This run uses the ASAP7 PDK with modified .lib files. The gates' delay, capacitance and power values were changed, so the results differ from those of the original ASAP7. The other PDK files (.lef, .gds, wire RC) are unchanged.

**src/rtl/lfsr_checker_sat_counter.sv**
```systemverilog
// sat_counter
//   A W-bit up counter. It stops at all-ones, and clear takes priority over increment.
//   Ports:
//     clk  in   1  clock, rising edge
//     rst  in   1  asynchronous active-low reset
//     clr  in   1  synchronous clear; wins over inc in the same cycle
//     inc  in   1  count up by one unless already saturated
//     cnt  out  W  current count
module sat_counter #(
  parameter int W = 8
) (
  input  logic         clk,
  input  logic         rst,
  input  logic         clr,
  input  logic         inc,
  output logic [W-1:0] cnt
);

  // The counter holds at all-ones so a long error burst cannot wrap back to a small value.
  always_ff @(posedge clk or negedge rst) begin
    if (!rst) begin
      cnt <= '0;
    end else if (clr) begin
      cnt <= '0;
    end else if (inc && (cnt != '1)) begin
      cnt <= cnt + 1'b1;
    end
  end

endmodule

```
**config.mk**
```make
export PLATFORM = asap7
export DESIGN_NAME = sat_counter
export DESIGN_NICKNAME = d
export VERILOG_FILES = /design/src/rtl/lfsr_checker_sat_counter.sv
export SDC_FILE = /design/constraint.sdc
export NUM_CORES = 1
export LEC_CHECK = 0
export BUFFER_PORTS_ARGS = -buffer_cell BUFx3_ASAP7_75t_R
export CORE_ASPECT_RATIO = 1.25
export CORE_MARGIN = 1
export CORE_UTILIZATION = 25
export CORNER = WC
export CTS_CLUSTER_DIAMETER = 20
export DETAILED_ROUTE_END_ITERATION = 8
export GPL_ROUTABILITY_DRIVEN = 0
export PLACE_DENSITY_LB_ADDON = 0.05
export SLEW_MARGIN = 20
export SYNTH_ARGS = -nofsm -noshare
export SYNTH_HDL_FRONTEND = slang
export SYNTH_SLANG_ARGS = --single-unit
export TNS_END_PERCENT = 100
export WC_NLDM_LIB_FILES = /design/modified/asap7sc7p5t_AO_RVT_SS_nldm_211120.lib /design/modified/asap7sc7p5t_INVBUF_RVT_SS_nldm_220122.lib /design/modified/asap7sc7p5t_OA_RVT_SS_nldm_211120.lib /design/modified/asap7sc7p5t_SIMPLE_RVT_SS_nldm_211120.lib /design/modified/asap7sc7p5t_SEQ_RVT_SS_nldm_220123.lib
```
**constraint.sdc**
```tcl
# times in ps, capacitances in fF
create_clock -name clk -period 370 [get_ports clk]
set_clock_uncertainty 5 [all_clocks]
set_input_delay 18.5 -clock clk [delete_from_list [all_inputs] [get_ports clk]]
set_output_delay 18.5 -clock clk [all_outputs]
set_load 5 [all_outputs]
```
**asap7_excerpts/config.mk**
```make
# From asap7/config.mk (excerpt)
# The design's config.mk overrides what is set with ?=.
export DONT_USE_CELLS          = *x1p*_ASAP7* *xp*_ASAP7*
export DONT_USE_CELLS          += SDF* ICG*
export PLACE_DENSITY ?= 0.60
export MIN_ROUTING_LAYER       ?= M2
export MIN_CLK_ROUTING_LAYER   ?= M4
export MAX_ROUTING_LAYER       ?= M7
```
**asap7_excerpts/tech.lef**
```lef
# From asap7/lef/asap7_tech_1x_201209.lef (excerpt)
LAYER M1
  TYPE ROUTING ;
  DIRECTION VERTICAL ;
  PITCH 0.036 ;
  WIDTH 0.018 ;
END M1
LAYER M2
  TYPE ROUTING ;
  DIRECTION HORIZONTAL ;
  WIDTH 0.018 ;
  PITCH 0.045 0.036 ;
END M2
LAYER M3
  TYPE ROUTING ;
  DIRECTION VERTICAL ;
  PITCH 0.036 ;
  WIDTH 0.018 ;
END M3
LAYER M4
  TYPE ROUTING ;
  DIRECTION HORIZONTAL ;
  PITCH 0.048 ;
  WIDTH 0.024 ;
END M4
LAYER M5
  TYPE ROUTING ;
  DIRECTION VERTICAL ;
  PITCH 0.048 ;
  WIDTH 0.024 ;
END M5
LAYER M6
  TYPE ROUTING ;
  DIRECTION HORIZONTAL ;
  PITCH 0.064 ;
  WIDTH 0.032 ;
END M6
LAYER M7
  TYPE ROUTING ;
  DIRECTION VERTICAL ;
  PITCH 0.064 ;
  WIDTH 0.032 ;
  TYPE ROUTING ;
  DIRECTION VERTICAL ;
END M7
# From asap7/lef/asap7sc7p5t_28_R_1x_220121a.lef (excerpt)
SITE asap7sc7p5t
  CLASS CORE ;
  SIZE 0.054 BY 0.270 ;
END asap7sc7p5t
```
**asap7_excerpts/setRC.tcl**
```tcl
# From asap7/setRC.tcl (excerpt)
# kohm/um and fF/um, for estimates until the routed wires are extracted.
set_layer_rc -layer M2 -resistance 4.62311E-02 -capacitance 1.84542E-01
set_layer_rc -layer M3 -resistance 3.63251E-02 -capacitance 1.53955E-01
set_layer_rc -layer M4 -resistance 2.03083E-02 -capacitance 1.89434E-01
set_layer_rc -layer M5 -resistance 1.93005E-02 -capacitance 1.71593E-01
set_layer_rc -layer M6 -resistance 1.18619E-02 -capacitance 1.76146E-01
set_layer_rc -layer M7 -resistance 1.25311E-02 -capacitance 1.47030E-01
set_wire_rc -signal -resistance 3.23151E-02 -capacitance 1.73323E-01
set_wire_rc -clock -resistance 5.13971E-02 -capacitance 1.44549E-01
```
**asap7_excerpts/modified/cells.lib**
```liberty
/* modified .lib (not the original values) */
/* Excerpt of the modified library that the flow read. Cells: for some kinds of gate, the type with
   the most instances after synthesis. Some cells of the worst setup path after layout are included.
   Delay tables are given for some arcs of that path, cut to the rows and columns near its slews and
   loads. The other tables are samples, cut to their first index points. All files have the units
   and conditions of the first. Everything else is left out. */
/* /design/modified/asap7sc7p5t_AO_RVT_SS_nldm_211120.lib (modified) */
library (asap7sc7p5t_AO_RVT_SS_nldm_211120) {
  delay_model : table_lookup;
  capacitive_load_unit (1,ff);
  leakage_power_unit : "1pW";
  time_unit : "1ps";
  voltage_unit : "1V";
  input_threshold_pct_fall : 50;
  input_threshold_pct_rise : 50;
  nom_voltage : 0.63;
  output_threshold_pct_fall : 50;
  output_threshold_pct_rise : 50;
  slew_lower_threshold_pct_fall : 10;
  slew_lower_threshold_pct_rise : 10;
  slew_upper_threshold_pct_fall : 90;
  slew_upper_threshold_pct_rise : 90;
  lu_table_template (delay_template_7x7_x1) {
    variable_1 : input_net_transition;
    variable_2 : total_output_net_capacitance;
  }
  power_lut_template (power_template_7x7_x1) {
    variable_1 : input_transition_time;
    variable_2 : total_output_net_capacitance;
  }
  cell (AOI211x1_ASAP7_75t_R) {
    area : 0.17496;
    leakage_power () {
      value : 1090.52;
    }
    pin (Y) {
      direction : output;
      function : "(!A1 * !B * !C) + (!A2 * !B * !C)";
      timing () {
        related_pin : "A1";
        timing_sense : negative_unate;
        timing_type : combinational;
        cell_rise (delay_template_7x7_x1) {
          index_1 ("5, 10");
          index_2 ("0.72, 1.44");
          values ( \
            "25.1392, 33.9165", \
            "26.9208, 35.7052" \
          );
        }
      }
      internal_power () {
        related_pin : "C";
        when : "(!A1 * !A2 * !B)";
        rise_power (power_template_7x7_x1) {
          index_1 ("5, 10, 20");
          index_2 ("0.72, 1.44, 2.88");
          values ( \
            "0.200891, 0.203043, 0.204617", \
            "0.196708, 0.199109, 0.201957", \
            "0.192251, 0.194126, 0.197744" \
          );
        }
      }
    }
    pin (A1) {
      direction : input;
      capacitance : 0.836804;
    }
    pin (A2) {
      direction : input;
      capacitance : 0.927148;
    }
    pin (B) {
      direction : input;
      capacitance : 0.902128;
    }
    pin (C) {
      direction : input;
      capacitance : 0.99485;
    }
  }
}
/* /design/modified/asap7sc7p5t_INVBUF_RVT_SS_nldm_220122.lib (modified) */
library (asap7sc7p5t_INVBUF_RVT_SS_nldm_211120) {
  lu_table_template (delay_template_7x7_x1) {
    variable_1 : input_net_transition;
    variable_2 : total_output_net_capacitance;
  }
  power_lut_template (power_template_7x7_x1) {
    variable_1 : input_transition_time;
    variable_2 : total_output_net_capacitance;
  }
  cell (BUFx3_ASAP7_75t_R) {
    area : 0.08748;
    leakage_power () {
      value : 1951.91;
    }
    pin (Y) {
      direction : output;
      function : "A";
      timing () {
        related_pin : "A";
        timing_sense : positive_unate;
        timing_type : combinational;
        cell_rise (delay_template_7x7_x1) {
          index_1 ("5, 10");
          index_2 ("1.44, 2.88");
          values ( \
            "24.8541, 29.1954", \
            "26.8925, 31.2153" \
          );
        }
      }
    }
    pin (A) {
      direction : input;
      capacitance : 0.58183;
    }
  }
  cell (INVx1_ASAP7_75t_R) {
    area : 0.04374;
    leakage_power () {
      value : 509.154;
    }
    pin (Y) {
      direction : output;
      function : "!A";
      internal_power () {
        related_pin : "A";
        rise_power (power_template_7x7_x1) {
          index_1 ("5, 10");
          index_2 ("0.72, 1.44, 2.88");
          values ( \
            "0.104507, 0.106121, 0.107268", \
            "0.10152, 0.10382, 0.105171" \
          );
        }
      }
    }
    pin (A) {
      direction : input;
      capacitance : 0.44565;
    }
  }
  cell (INVx2_ASAP7_75t_R) {
    area : 0.05832;
    pin (Y) {
      direction : output;
      function : "!A";
      timing () {
        related_pin : "A";
        timing_sense : negative_unate;
        timing_type : combinational;
        cell_rise (delay_template_7x7_x1) {
          index_1 ("10, 20");
          index_2 ("1.44, 2.88");
          values ( \
            "11.8189, 16.9566", \
            "15.5844, 20.9398" \
          );
        }
      }
    }
    pin (A) {
      direction : input;
      capacitance : 0.854207;
    }
  }
}
/* /design/modified/asap7sc7p5t_OA_RVT_SS_nldm_211120.lib (modified) */
library (asap7sc7p5t_OA_RVT_SS_nldm_211120) {
  lu_table_template (delay_template_7x7_x1) {
    variable_1 : input_net_transition;
    variable_2 : total_output_net_capacitance;
  }
  cell (OA211x2_ASAP7_75t_R) {
    area : 0.11664;
    leakage_power () {
      value : 1885.56;
    }
    pin (Y) {
      direction : output;
      function : "(A1 * B * C) + (A2 * B * C)";
      timing () {
        related_pin : "A2";
        timing_sense : positive_unate;
        timing_type : combinational;
        cell_fall (delay_template_7x7_x1) {
          index_1 ("20, 40");
          index_2 ("1.44, 2.88");
          values ( \
            "61.8943, 69.0937", \
            "68.7346, 75.9335" \
          );
        }
      }
    }
    pin (A1) {
      direction : input;
      capacitance : 0.389165;
    }
    pin (A2) {
      direction : input;
      capacitance : 0.414007;
    }
    pin (B) {
      direction : input;
      capacitance : 0.31385;
    }
    pin (C) {
      direction : input;
      capacitance : 0.322634;
    }
  }
}
/* /design/modified/asap7sc7p5t_SIMPLE_RVT_SS_nldm_211120.lib (modified) */
library (asap7sc7p5t_SIMPLE_RVT_SS_nldm_211120) {
  lu_table_template (delay_template_7x7_x1) {
    variable_1 : input_net_transition;
    variable_2 : total_output_net_capacitance;
  }
  cell (AND4x2_ASAP7_75t_R) {
    area : 0.11664;
    leakage_power () {
      value : 1734.62;
    }
    pin (Y) {
      direction : output;
      function : "(A * B * C * D)";
      timing () {
        related_pin : "A";
        timing_sense : positive_unate;
        timing_type : combinational;
        cell_rise (delay_template_7x7_x1) {
          index_1 ("5, 10");
          index_2 ("1.44, 2.88, 5.76");
          values ( \
            "55.2805, 63.8835, 77.6739", \
            "56.5032, 65.0671, 78.9035" \
          );
        }
      }
    }
    pin (A) {
      direction : input;
      capacitance : 0.46913;
    }
    pin (B) {
      direction : input;
      capacitance : 0.433623;
    }
    pin (C) {
      direction : input;
      capacitance : 0.430539;
    }
    pin (D) {
      direction : input;
      capacitance : 0.445561;
    }
  }
  cell (NAND2x1_ASAP7_75t_R) {
    area : 0.08748;
    leakage_power () {
      value : 815.92;
    }
    pin (Y) {
      direction : output;
      function : "(!A) + (!B)";
      timing () {
        related_pin : "A";
        timing_sense : negative_unate;
        timing_type : combinational;
        cell_rise (delay_template_7x7_x1) {
          index_1 ("5, 10");
          index_2 ("0.72, 1.44");
          values ( \
            "10.7183, 14.1169", \
            "11.8956, 15.3234" \
          );
        }
      }
    }
    pin (A) {
      direction : input;
      capacitance : 0.91565;
    }
    pin (B) {
      direction : input;
      capacitance : 0.9152;
    }
  }
  cell (NOR2x1_ASAP7_75t_R) {
    area : 0.08748;
    leakage_power () {
      value : 595.113;
    }
    pin (Y) {
      direction : output;
      function : "(!A * !B)";
      timing () {
        related_pin : "A";
        timing_sense : negative_unate;
        timing_type : combinational;
        cell_rise (delay_template_7x7_x1) {
          index_1 ("5, 10");
          index_2 ("0.72, 1.44, 2.88");
          values ( \
            "16.0364, 21.384, 31.9625", \
            "17.9133, 23.3006, 33.9226" \
          );
        }
      }
    }
    pin (A) {
      direction : input;
      capacitance : 0.705154;
    }
    pin (B) {
      direction : input;
      capacitance : 0.716741;
    }
  }
  cell (OR3x1_ASAP7_75t_R) {
    area : 0.08748;
    leakage_power () {
      value : 829.201;
    }
    pin (Y) {
      direction : output;
      function : "(A) + (B) + (C)";
      timing () {
        related_pin : "C";
        timing_sense : positive_unate;
        timing_type : combinational;
        cell_fall (delay_template_7x7_x1) {
          index_1 ("20, 40");
          index_2 ("0.72, 1.44");
          values ( \
            "40.735, 45.5935", \
            "43.9661, 48.8188" \
          );
        }
      }
    }
    pin (A) {
      direction : input;
      capacitance : 0.631556;
    }
    pin (B) {
      direction : input;
      capacitance : 0.587538;
    }
    pin (C) {
      direction : input;
      capacitance : 0.588138;
    }
  }
  cell (OR5x1_ASAP7_75t_R) {
    area : 0.11664;
    pin (Y) {
      direction : output;
      function : "(A) + (B) + (C) + (D) + (E)";
      timing () {
        related_pin : "D";
        timing_sense : positive_unate;
        timing_type : combinational;
        cell_fall (delay_template_7x7_x1) {
          index_1 ("20, 40, 80");
          index_2 ("1.44, 2.88");
          values ( \
            "70.1418, 79.9885", \
            "73.0335, 82.8734", \
            "78.0291, 87.8388" \
          );
        }
      }
    }
    pin (A) {
      direction : input;
      capacitance : 0.555517;
    }
    pin (B) {
      direction : input;
      capacitance : 0.49995;
    }
    pin (C) {
      direction : input;
      capacitance : 0.498173;
    }
    pin (D) {
      direction : input;
      capacitance : 0.499645;
    }
    pin (E) {
      direction : input;
      capacitance : 0.54242;
    }
  }
  cell (TIEHIx1_ASAP7_75t_R) {
    area : 0.04374;
    leakage_power () {
      value : 0.496549;
    }
    pin (H) {
      direction : output;
      function : "1";
    }
  }
  cell (XNOR2x1_ASAP7_75t_R) {
    area : 0.17496;
    leakage_power () {
      value : 1362.69;
    }
    pin (Y) {
      direction : output;
      function : "(A * B) + (!A * !B)";
      timing () {
        related_pin : "A";
        timing_sense : positive_unate;
        timing_type : combinational;
        when : "B";
        cell_rise (delay_template_7x7_x1) {
          index_1 ("5, 10, 20");
          index_2 ("0.72, 1.44, 2.88");
          values ( \
            "24.4032, 27.3436, 32.1631", \
            "25.6437, 28.5158, 33.5118", \
            "28.612, 31.3782, 36.2571" \
          );
        }
      }
    }
    pin (A) {
      direction : input;
      capacitance : 1.07269;
    }
    pin (B) {
      direction : input;
      capacitance : 1.07948;
    }
  }
}
/* /design/modified/asap7sc7p5t_SEQ_RVT_SS_nldm_220123.lib (modified) */
library (asap7sc7p5t_SEQ_RVT_SS_nldm_220123) {
  lu_table_template (delay_template_7x7) {
    variable_1 : input_net_transition;
    variable_2 : total_output_net_capacitance;
  }
  power_lut_template (passive_power_template_7x1) {
    variable_1 : input_transition_time;
  }
  cell (DFFASRHQNx1_ASAP7_75t_R) {
    area : 0.37908;
    leakage_power () {
      value : 3003.29;
    }
    pin (QN) {
      direction : output;
      function : "IQN";
      timing () {
        related_pin : "CLK";
        timing_sense : non_unate;
        timing_type : rising_edge;
        cell_fall (delay_template_7x7) {
          index_1 ("20, 40");
          index_2 ("1.44, 2.88");
          values ( \
            "79.0407, 90.8294", \
            "84.7712, 96.568" \
          );
        }
      }
    }
    pin (CLK) {
      direction : input;
      capacitance : 0.47304;
      internal_power () {
        when : "(!D * !RESETN * !SETN * !QN)";
        rise_power (passive_power_template_7x1) {
          index_1 ("5, 10, 20");
          values ( \
            "0.178305, 0.176985, 0.174893" \
          );
        }
      }
    }
    pin (D) {
      direction : input;
      capacitance : 0.575314;
    }
    pin (RESETN) {
      direction : input;
      capacitance : 0.767387;
    }
    pin (SETN) {
      direction : input;
      capacitance : 1.11879;
    }
    ff (IQN,IQNN) {
      clear : "!SETN";
      clocked_on : "CLK";
      next_state : "!D";
      preset : "!RESETN";
    }
  }
}
```
# results with the modified .lib
======== Cells and area after synthesis, for the excerpt's cell types ========
instances and area
  cell              number  total area (µm²)
  INVx1             9       0.394
  DFFASRHQNx1       8       3.033
  AOI211x1          3       0.525
  OA211x2           3       0.350
  OR3x1             3       0.262
  INVx2             3       0.175
  NOR2x1            2       0.175
  XNOR2x1           1       0.175
  AND4x2            1       0.117
  OR5x1             1       0.117
  BUFx3             1       0.087
  NAND2x1           1       0.087
  TIEHIx1           1       0.044
  other types (10)  11      1.254
  all cells         48      6.794

======== Cell delays on the worst setup path of the routed design ========
Extracted parasitics: loads include the wires, and delays are computed at the effective capacitance, not at the whole load.
start of the path
  path type ............................... reg-to-reg
  clock arrival at the launching flip-flop .. 64.4 ps
arc by arc
  cell         timing arc  edges         input wire delay (ps)  slew at the input (ps)  fanout  load capacitance (fF)  arc delay (ps)
  DFFASRHQNx1  CLK to QN   rise to fall  0.0                    28.5                    3       2.76                   92.1
  OR5x1        D to Y      fall to fall  0.3                    49.2                    3       2.04                   78.2
  OA211x2      A2 to Y     fall to fall  0.1                    36.4                    1       0.66                   63.6
  OR3x1        C to Y      fall to fall  0.0                    23.9                    1       0.87                   42.3
  INVx2        A to Y      fall to rise  0.0                    17.7                    1       0.61                   11.7
at the end point
  arrival time ............................ 352.8 ps
  required time ........................... 405.4 ps
  setup slack ............................. 52.6 ps

# results with the modified .lib
==> reports/results.md <==
| Stage | Parameter | This run |
|:---|:---|:---|
| status | Status | completed |
| worst hold path | Destination of the worst hold path | cnt[7] |
| die | Starting Density | 0.261 |
| sta | Setup repair after global routing missed its margin | false |
| clocking | CTS hold repair buffers | 3 |
| die | Standard-cell rows | 21 |
| sta | Fmax | 3150 MHz |
| setup path | Logic depth of the worst register-to-register path | 4 |
| route | Aggregate routed wire length | 134 µm |
| power | PwrDens | 3130 nW/µm² |
| worst hold path | Launch point of the worst hold path | clr |
| global route | Total congestion overflow | 0 |
| route | Initial drt markers | 12 |
| clocking | Number of buffers inserted during clock tree synthesis | 3 |
| route | Total iterations of the first detailed-routing run | 3 |
| clocking | Post-CTS Resized | 0 |
| sta | Setup total negative slack | 0 ps |
| final layout | Ant. Diodes | 0 |
| final layout | Biggest register | cnt |
| clocking | Deepest clock path buffer count | 2 |
| final layout | Top library cells by usage in the layout, fill and taps aside | 11 x BUFx3_ASAP7_75t_R, 9 x INVx1_ASAP7_75t_R, 8 x BUFx2_ASAP7_75t_R, 8 x DFFASRHQNx1_ASAP7_75t_R, 8 x TIEHIx1_ASAP7_75t_R |
| logic synthesis | Prevailing post-synth register cell | DFFASRHQNx1_ASAP7_75t_R |
| die | Width of the chip | 6.66 µm |
| route | Average wire per standard cell | 1.18 µm |
| sta | Post-route minimum period | 317 ps |
| final layout | Max reg flops | 8 |
| final layout | Final net count | 78 |
| sta | Normalized max-slew margin | 0.737 |
| logic synthesis | Unique masters post-synth | 23 |
| final layout | Biggest registers after layout | cnt: 8 flops |
| sta | Number of endpoints failing setup at the final stage | 0 |
| sta | Number of failing hold endpoints at the final stage | 0 |
| placement | Input/output buffers | 11 |
| route | Number of design rule violations left after detail routing | 0 |
| final layout | Area growth from synthesis to layout | 42.9% |
| power | Static leakage power | 74.0 nW |
| worst hold path | Type of the tightest min-delay check | in -> reg |
| setup path | Critical register-to-register path startpoint | cnt[7] |
| setup path | Critical path endpoint category | register |
| sta | Actual transition at the worst max-transition pin | 84.0 ps |
| logic synthesis | Sequential cell area fraction in the yosys report | 0.446 |
| final layout | Layout filler cell count | 143 |
| placement | HPWL after DPL | 109 µm |
| final layout | Summed area of non-filler cells in the final layout | 9.71 µm² |
| die | Ports placed on the boundary | 12 |
| clocking | CTS root buf | BUFx2_ASAP7_75t_R |
| setup path | Worst reg-to-reg setup slack | 53 ps |
| clocking | Source-to-sink clock delay at the later pin of the worst-skew pair | 65 ps |
| run | Number of maximum-capacitance constraint violations | 0 |
| sta | Ratio of final minimum period to clock period | 0.858 |
| worst hold path | Hold Path Cell Cnt | 3 |
| logic synthesis | Number of synthesized register bits | 8 |
| setup path | Required arrival time at the worst endpoint | 405 ps |
| logic synthesis | Netlist area before placement | 6.79 µm² |
| logic synthesis | Yosys warnings | 1 |
| final layout | Fraction of final layout cells sized beyond drive strength 1 | 0.431 |
| setup path | Data arrival time of the critical path | 353 ps |
| clocking | Clock edge transition at the registers on the reported setup and hold paths | 28 ps |
| route | Number of vias in the routed layout | 493 |
| global route | First-pass GRT wire length | 231 µm |
| clocking | Maximum level of the CTS H-tree | 1 |
| setup path | Reg-to-reg critical path endpoint | cnt[1] |
| route | Number of nets still failing antenna checks after routing | 0 |
| clocking | Number of sinks driven by the clock tree | 8 |
| logic synthesis | Post-synthesis async set-or-reset flop share | 1.00 |
| placement | Dpl cell area | 9.27 µm² |
| final layout | Most common cell after layout, fill and taps aside | BUFx3_ASAP7_75t_R |
| die | Die Height | 7.83 µm |
| power | Maximum ir drop on the vdd rail | 1.02 mV |
| clocking | TritonCTS clock tree | built |
| die | Die Outline Area | 52.2 µm² |
| die | Core Region | 26.0 µm² |
| setup path | Largest fanout of any net on the critical path | 3 |
| logic synthesis | Avg Cell Area, Syn | 0.142 µm² |
| sta | Count of final max-slew check failures | 0 |
| setup path | Crit Path Class | reg -> reg |
| setup path | Type of origin of the critical path | register |
| global route | Total Routing Usage GR | 0.0372 |
| route | Vias per cell | 4.32 |
| logic synthesis | Post-Syn Instances | 48 |
| global route | Vias in the first global route | 502 |
| global route | Maximum number of pins on one net before global-route repair | 9 |
| clocking | Buffers inserted during post-CTS setup optimization | 0 |
-- synthesized netlist by cell type, types with 2 or more instances --
cell,number,area share
AO21x1_ASAP7_75t_R,2,0.026
AOI211x1_ASAP7_75t_R,3,0.077
INVx2_ASAP7_75t_R,3,0.026
OR3x1_ASAP7_75t_R,3,0.039
DFFASRHQNx1_ASAP7_75t_R,8,0.45
OA211x2_ASAP7_75t_R,3,0.052
NOR2x1_ASAP7_75t_R,2,0.026
INVx1_ASAP7_75t_R,9,0.058
-- critical path, cell delays in order, from the launching register on --
cell	delay, ps
DFFASRHQNx1_ASAP7_75t_R	92
OR5x1_ASAP7_75t_R	78
OA211x2_ASAP7_75t_R	64
OR3x1_ASAP7_75t_R	42
INVx2_ASAP7_75t_R	12
-- cell type report --
type,instances,area (µm²),area share
Timing Repair Buffer,16,1.33,0.137
Tap cell,42,1.22,0.126
Inverter,12,0.569,0.0586
Tie cell,8,0.350,0.0360
Sequential cell,8,3.03,0.312
Multi-Input combinational cell,25,2.99,0.308
Clock buffer,3,0.219,0.0225
-- cell families (layout without fill, tap and decap cells) --
kind of cell	after synthesis	count (layout)	share of synthesized area
buffers and inverters	14	31	0.107
and+or+nand+nor	13	13	0.210
other	1	8	0.00644
xor gates and xnor gates	1	1	0.0258
DFF	8	8	0.446
AOI/OAI and AO/OA	11	11	0.204
-- through the flow --
stage	total power [mW]	utilization	hold WS [ps]	instances	setup slack, ps
6_report	0.0304	0.373	2.56	114	52.6
5_1_grt	0.0320	0.373	4.46	114	45.1
4_1_cts	0.0310	0.373	2.73	114	51.3
3_5_place_dp	0.0163	0.356	23.1	108	52.3
3_3_place_gp	0.0163	0.356	23.4	108	48.1
2_1_floorplan	0.0140	-	-9.95	55	58.2
-- how the worst max path moves through the flow --
stage	startpoint	to	slack [ps]	depth (start not counted)
3_3_place_gp	cnt[0]	cnt[5]	48	4
6_report	cnt[7]	cnt[1]	53	4
2_1_floorplan	cnt[6]	cnt[1]	58	4
3_5_place_dp	cnt[0]	cnt[5]	52	4
5_1_grt	cnt[0]	cnt[5]	45	4
4_1_cts	cnt[0]	cnt[5]	51	4
-- layer usage --
metal / GRT usage / routed length (µm) / part of all wire
M7: 0 / 0 / 0
M6: 0 / 0 / 0
M5: 0.0249 / 9 / 0.067
M4: 0.0133 / 10 / 0.075
M3: 0.0769 / 67 / 0.50
M2: 0.0676 / 47 / 0.35
-- where the power goes --
group | switching, mW | internal (mW) | total (mW)
Clock | 0.00701 | 0.00701 | 0.0140
Sequential | 0.000781 | 0.0101 | 0.0109
Combinational | 0.00312 | 0.00230 | 0.00548
Power figures use the tool's default switching activity.
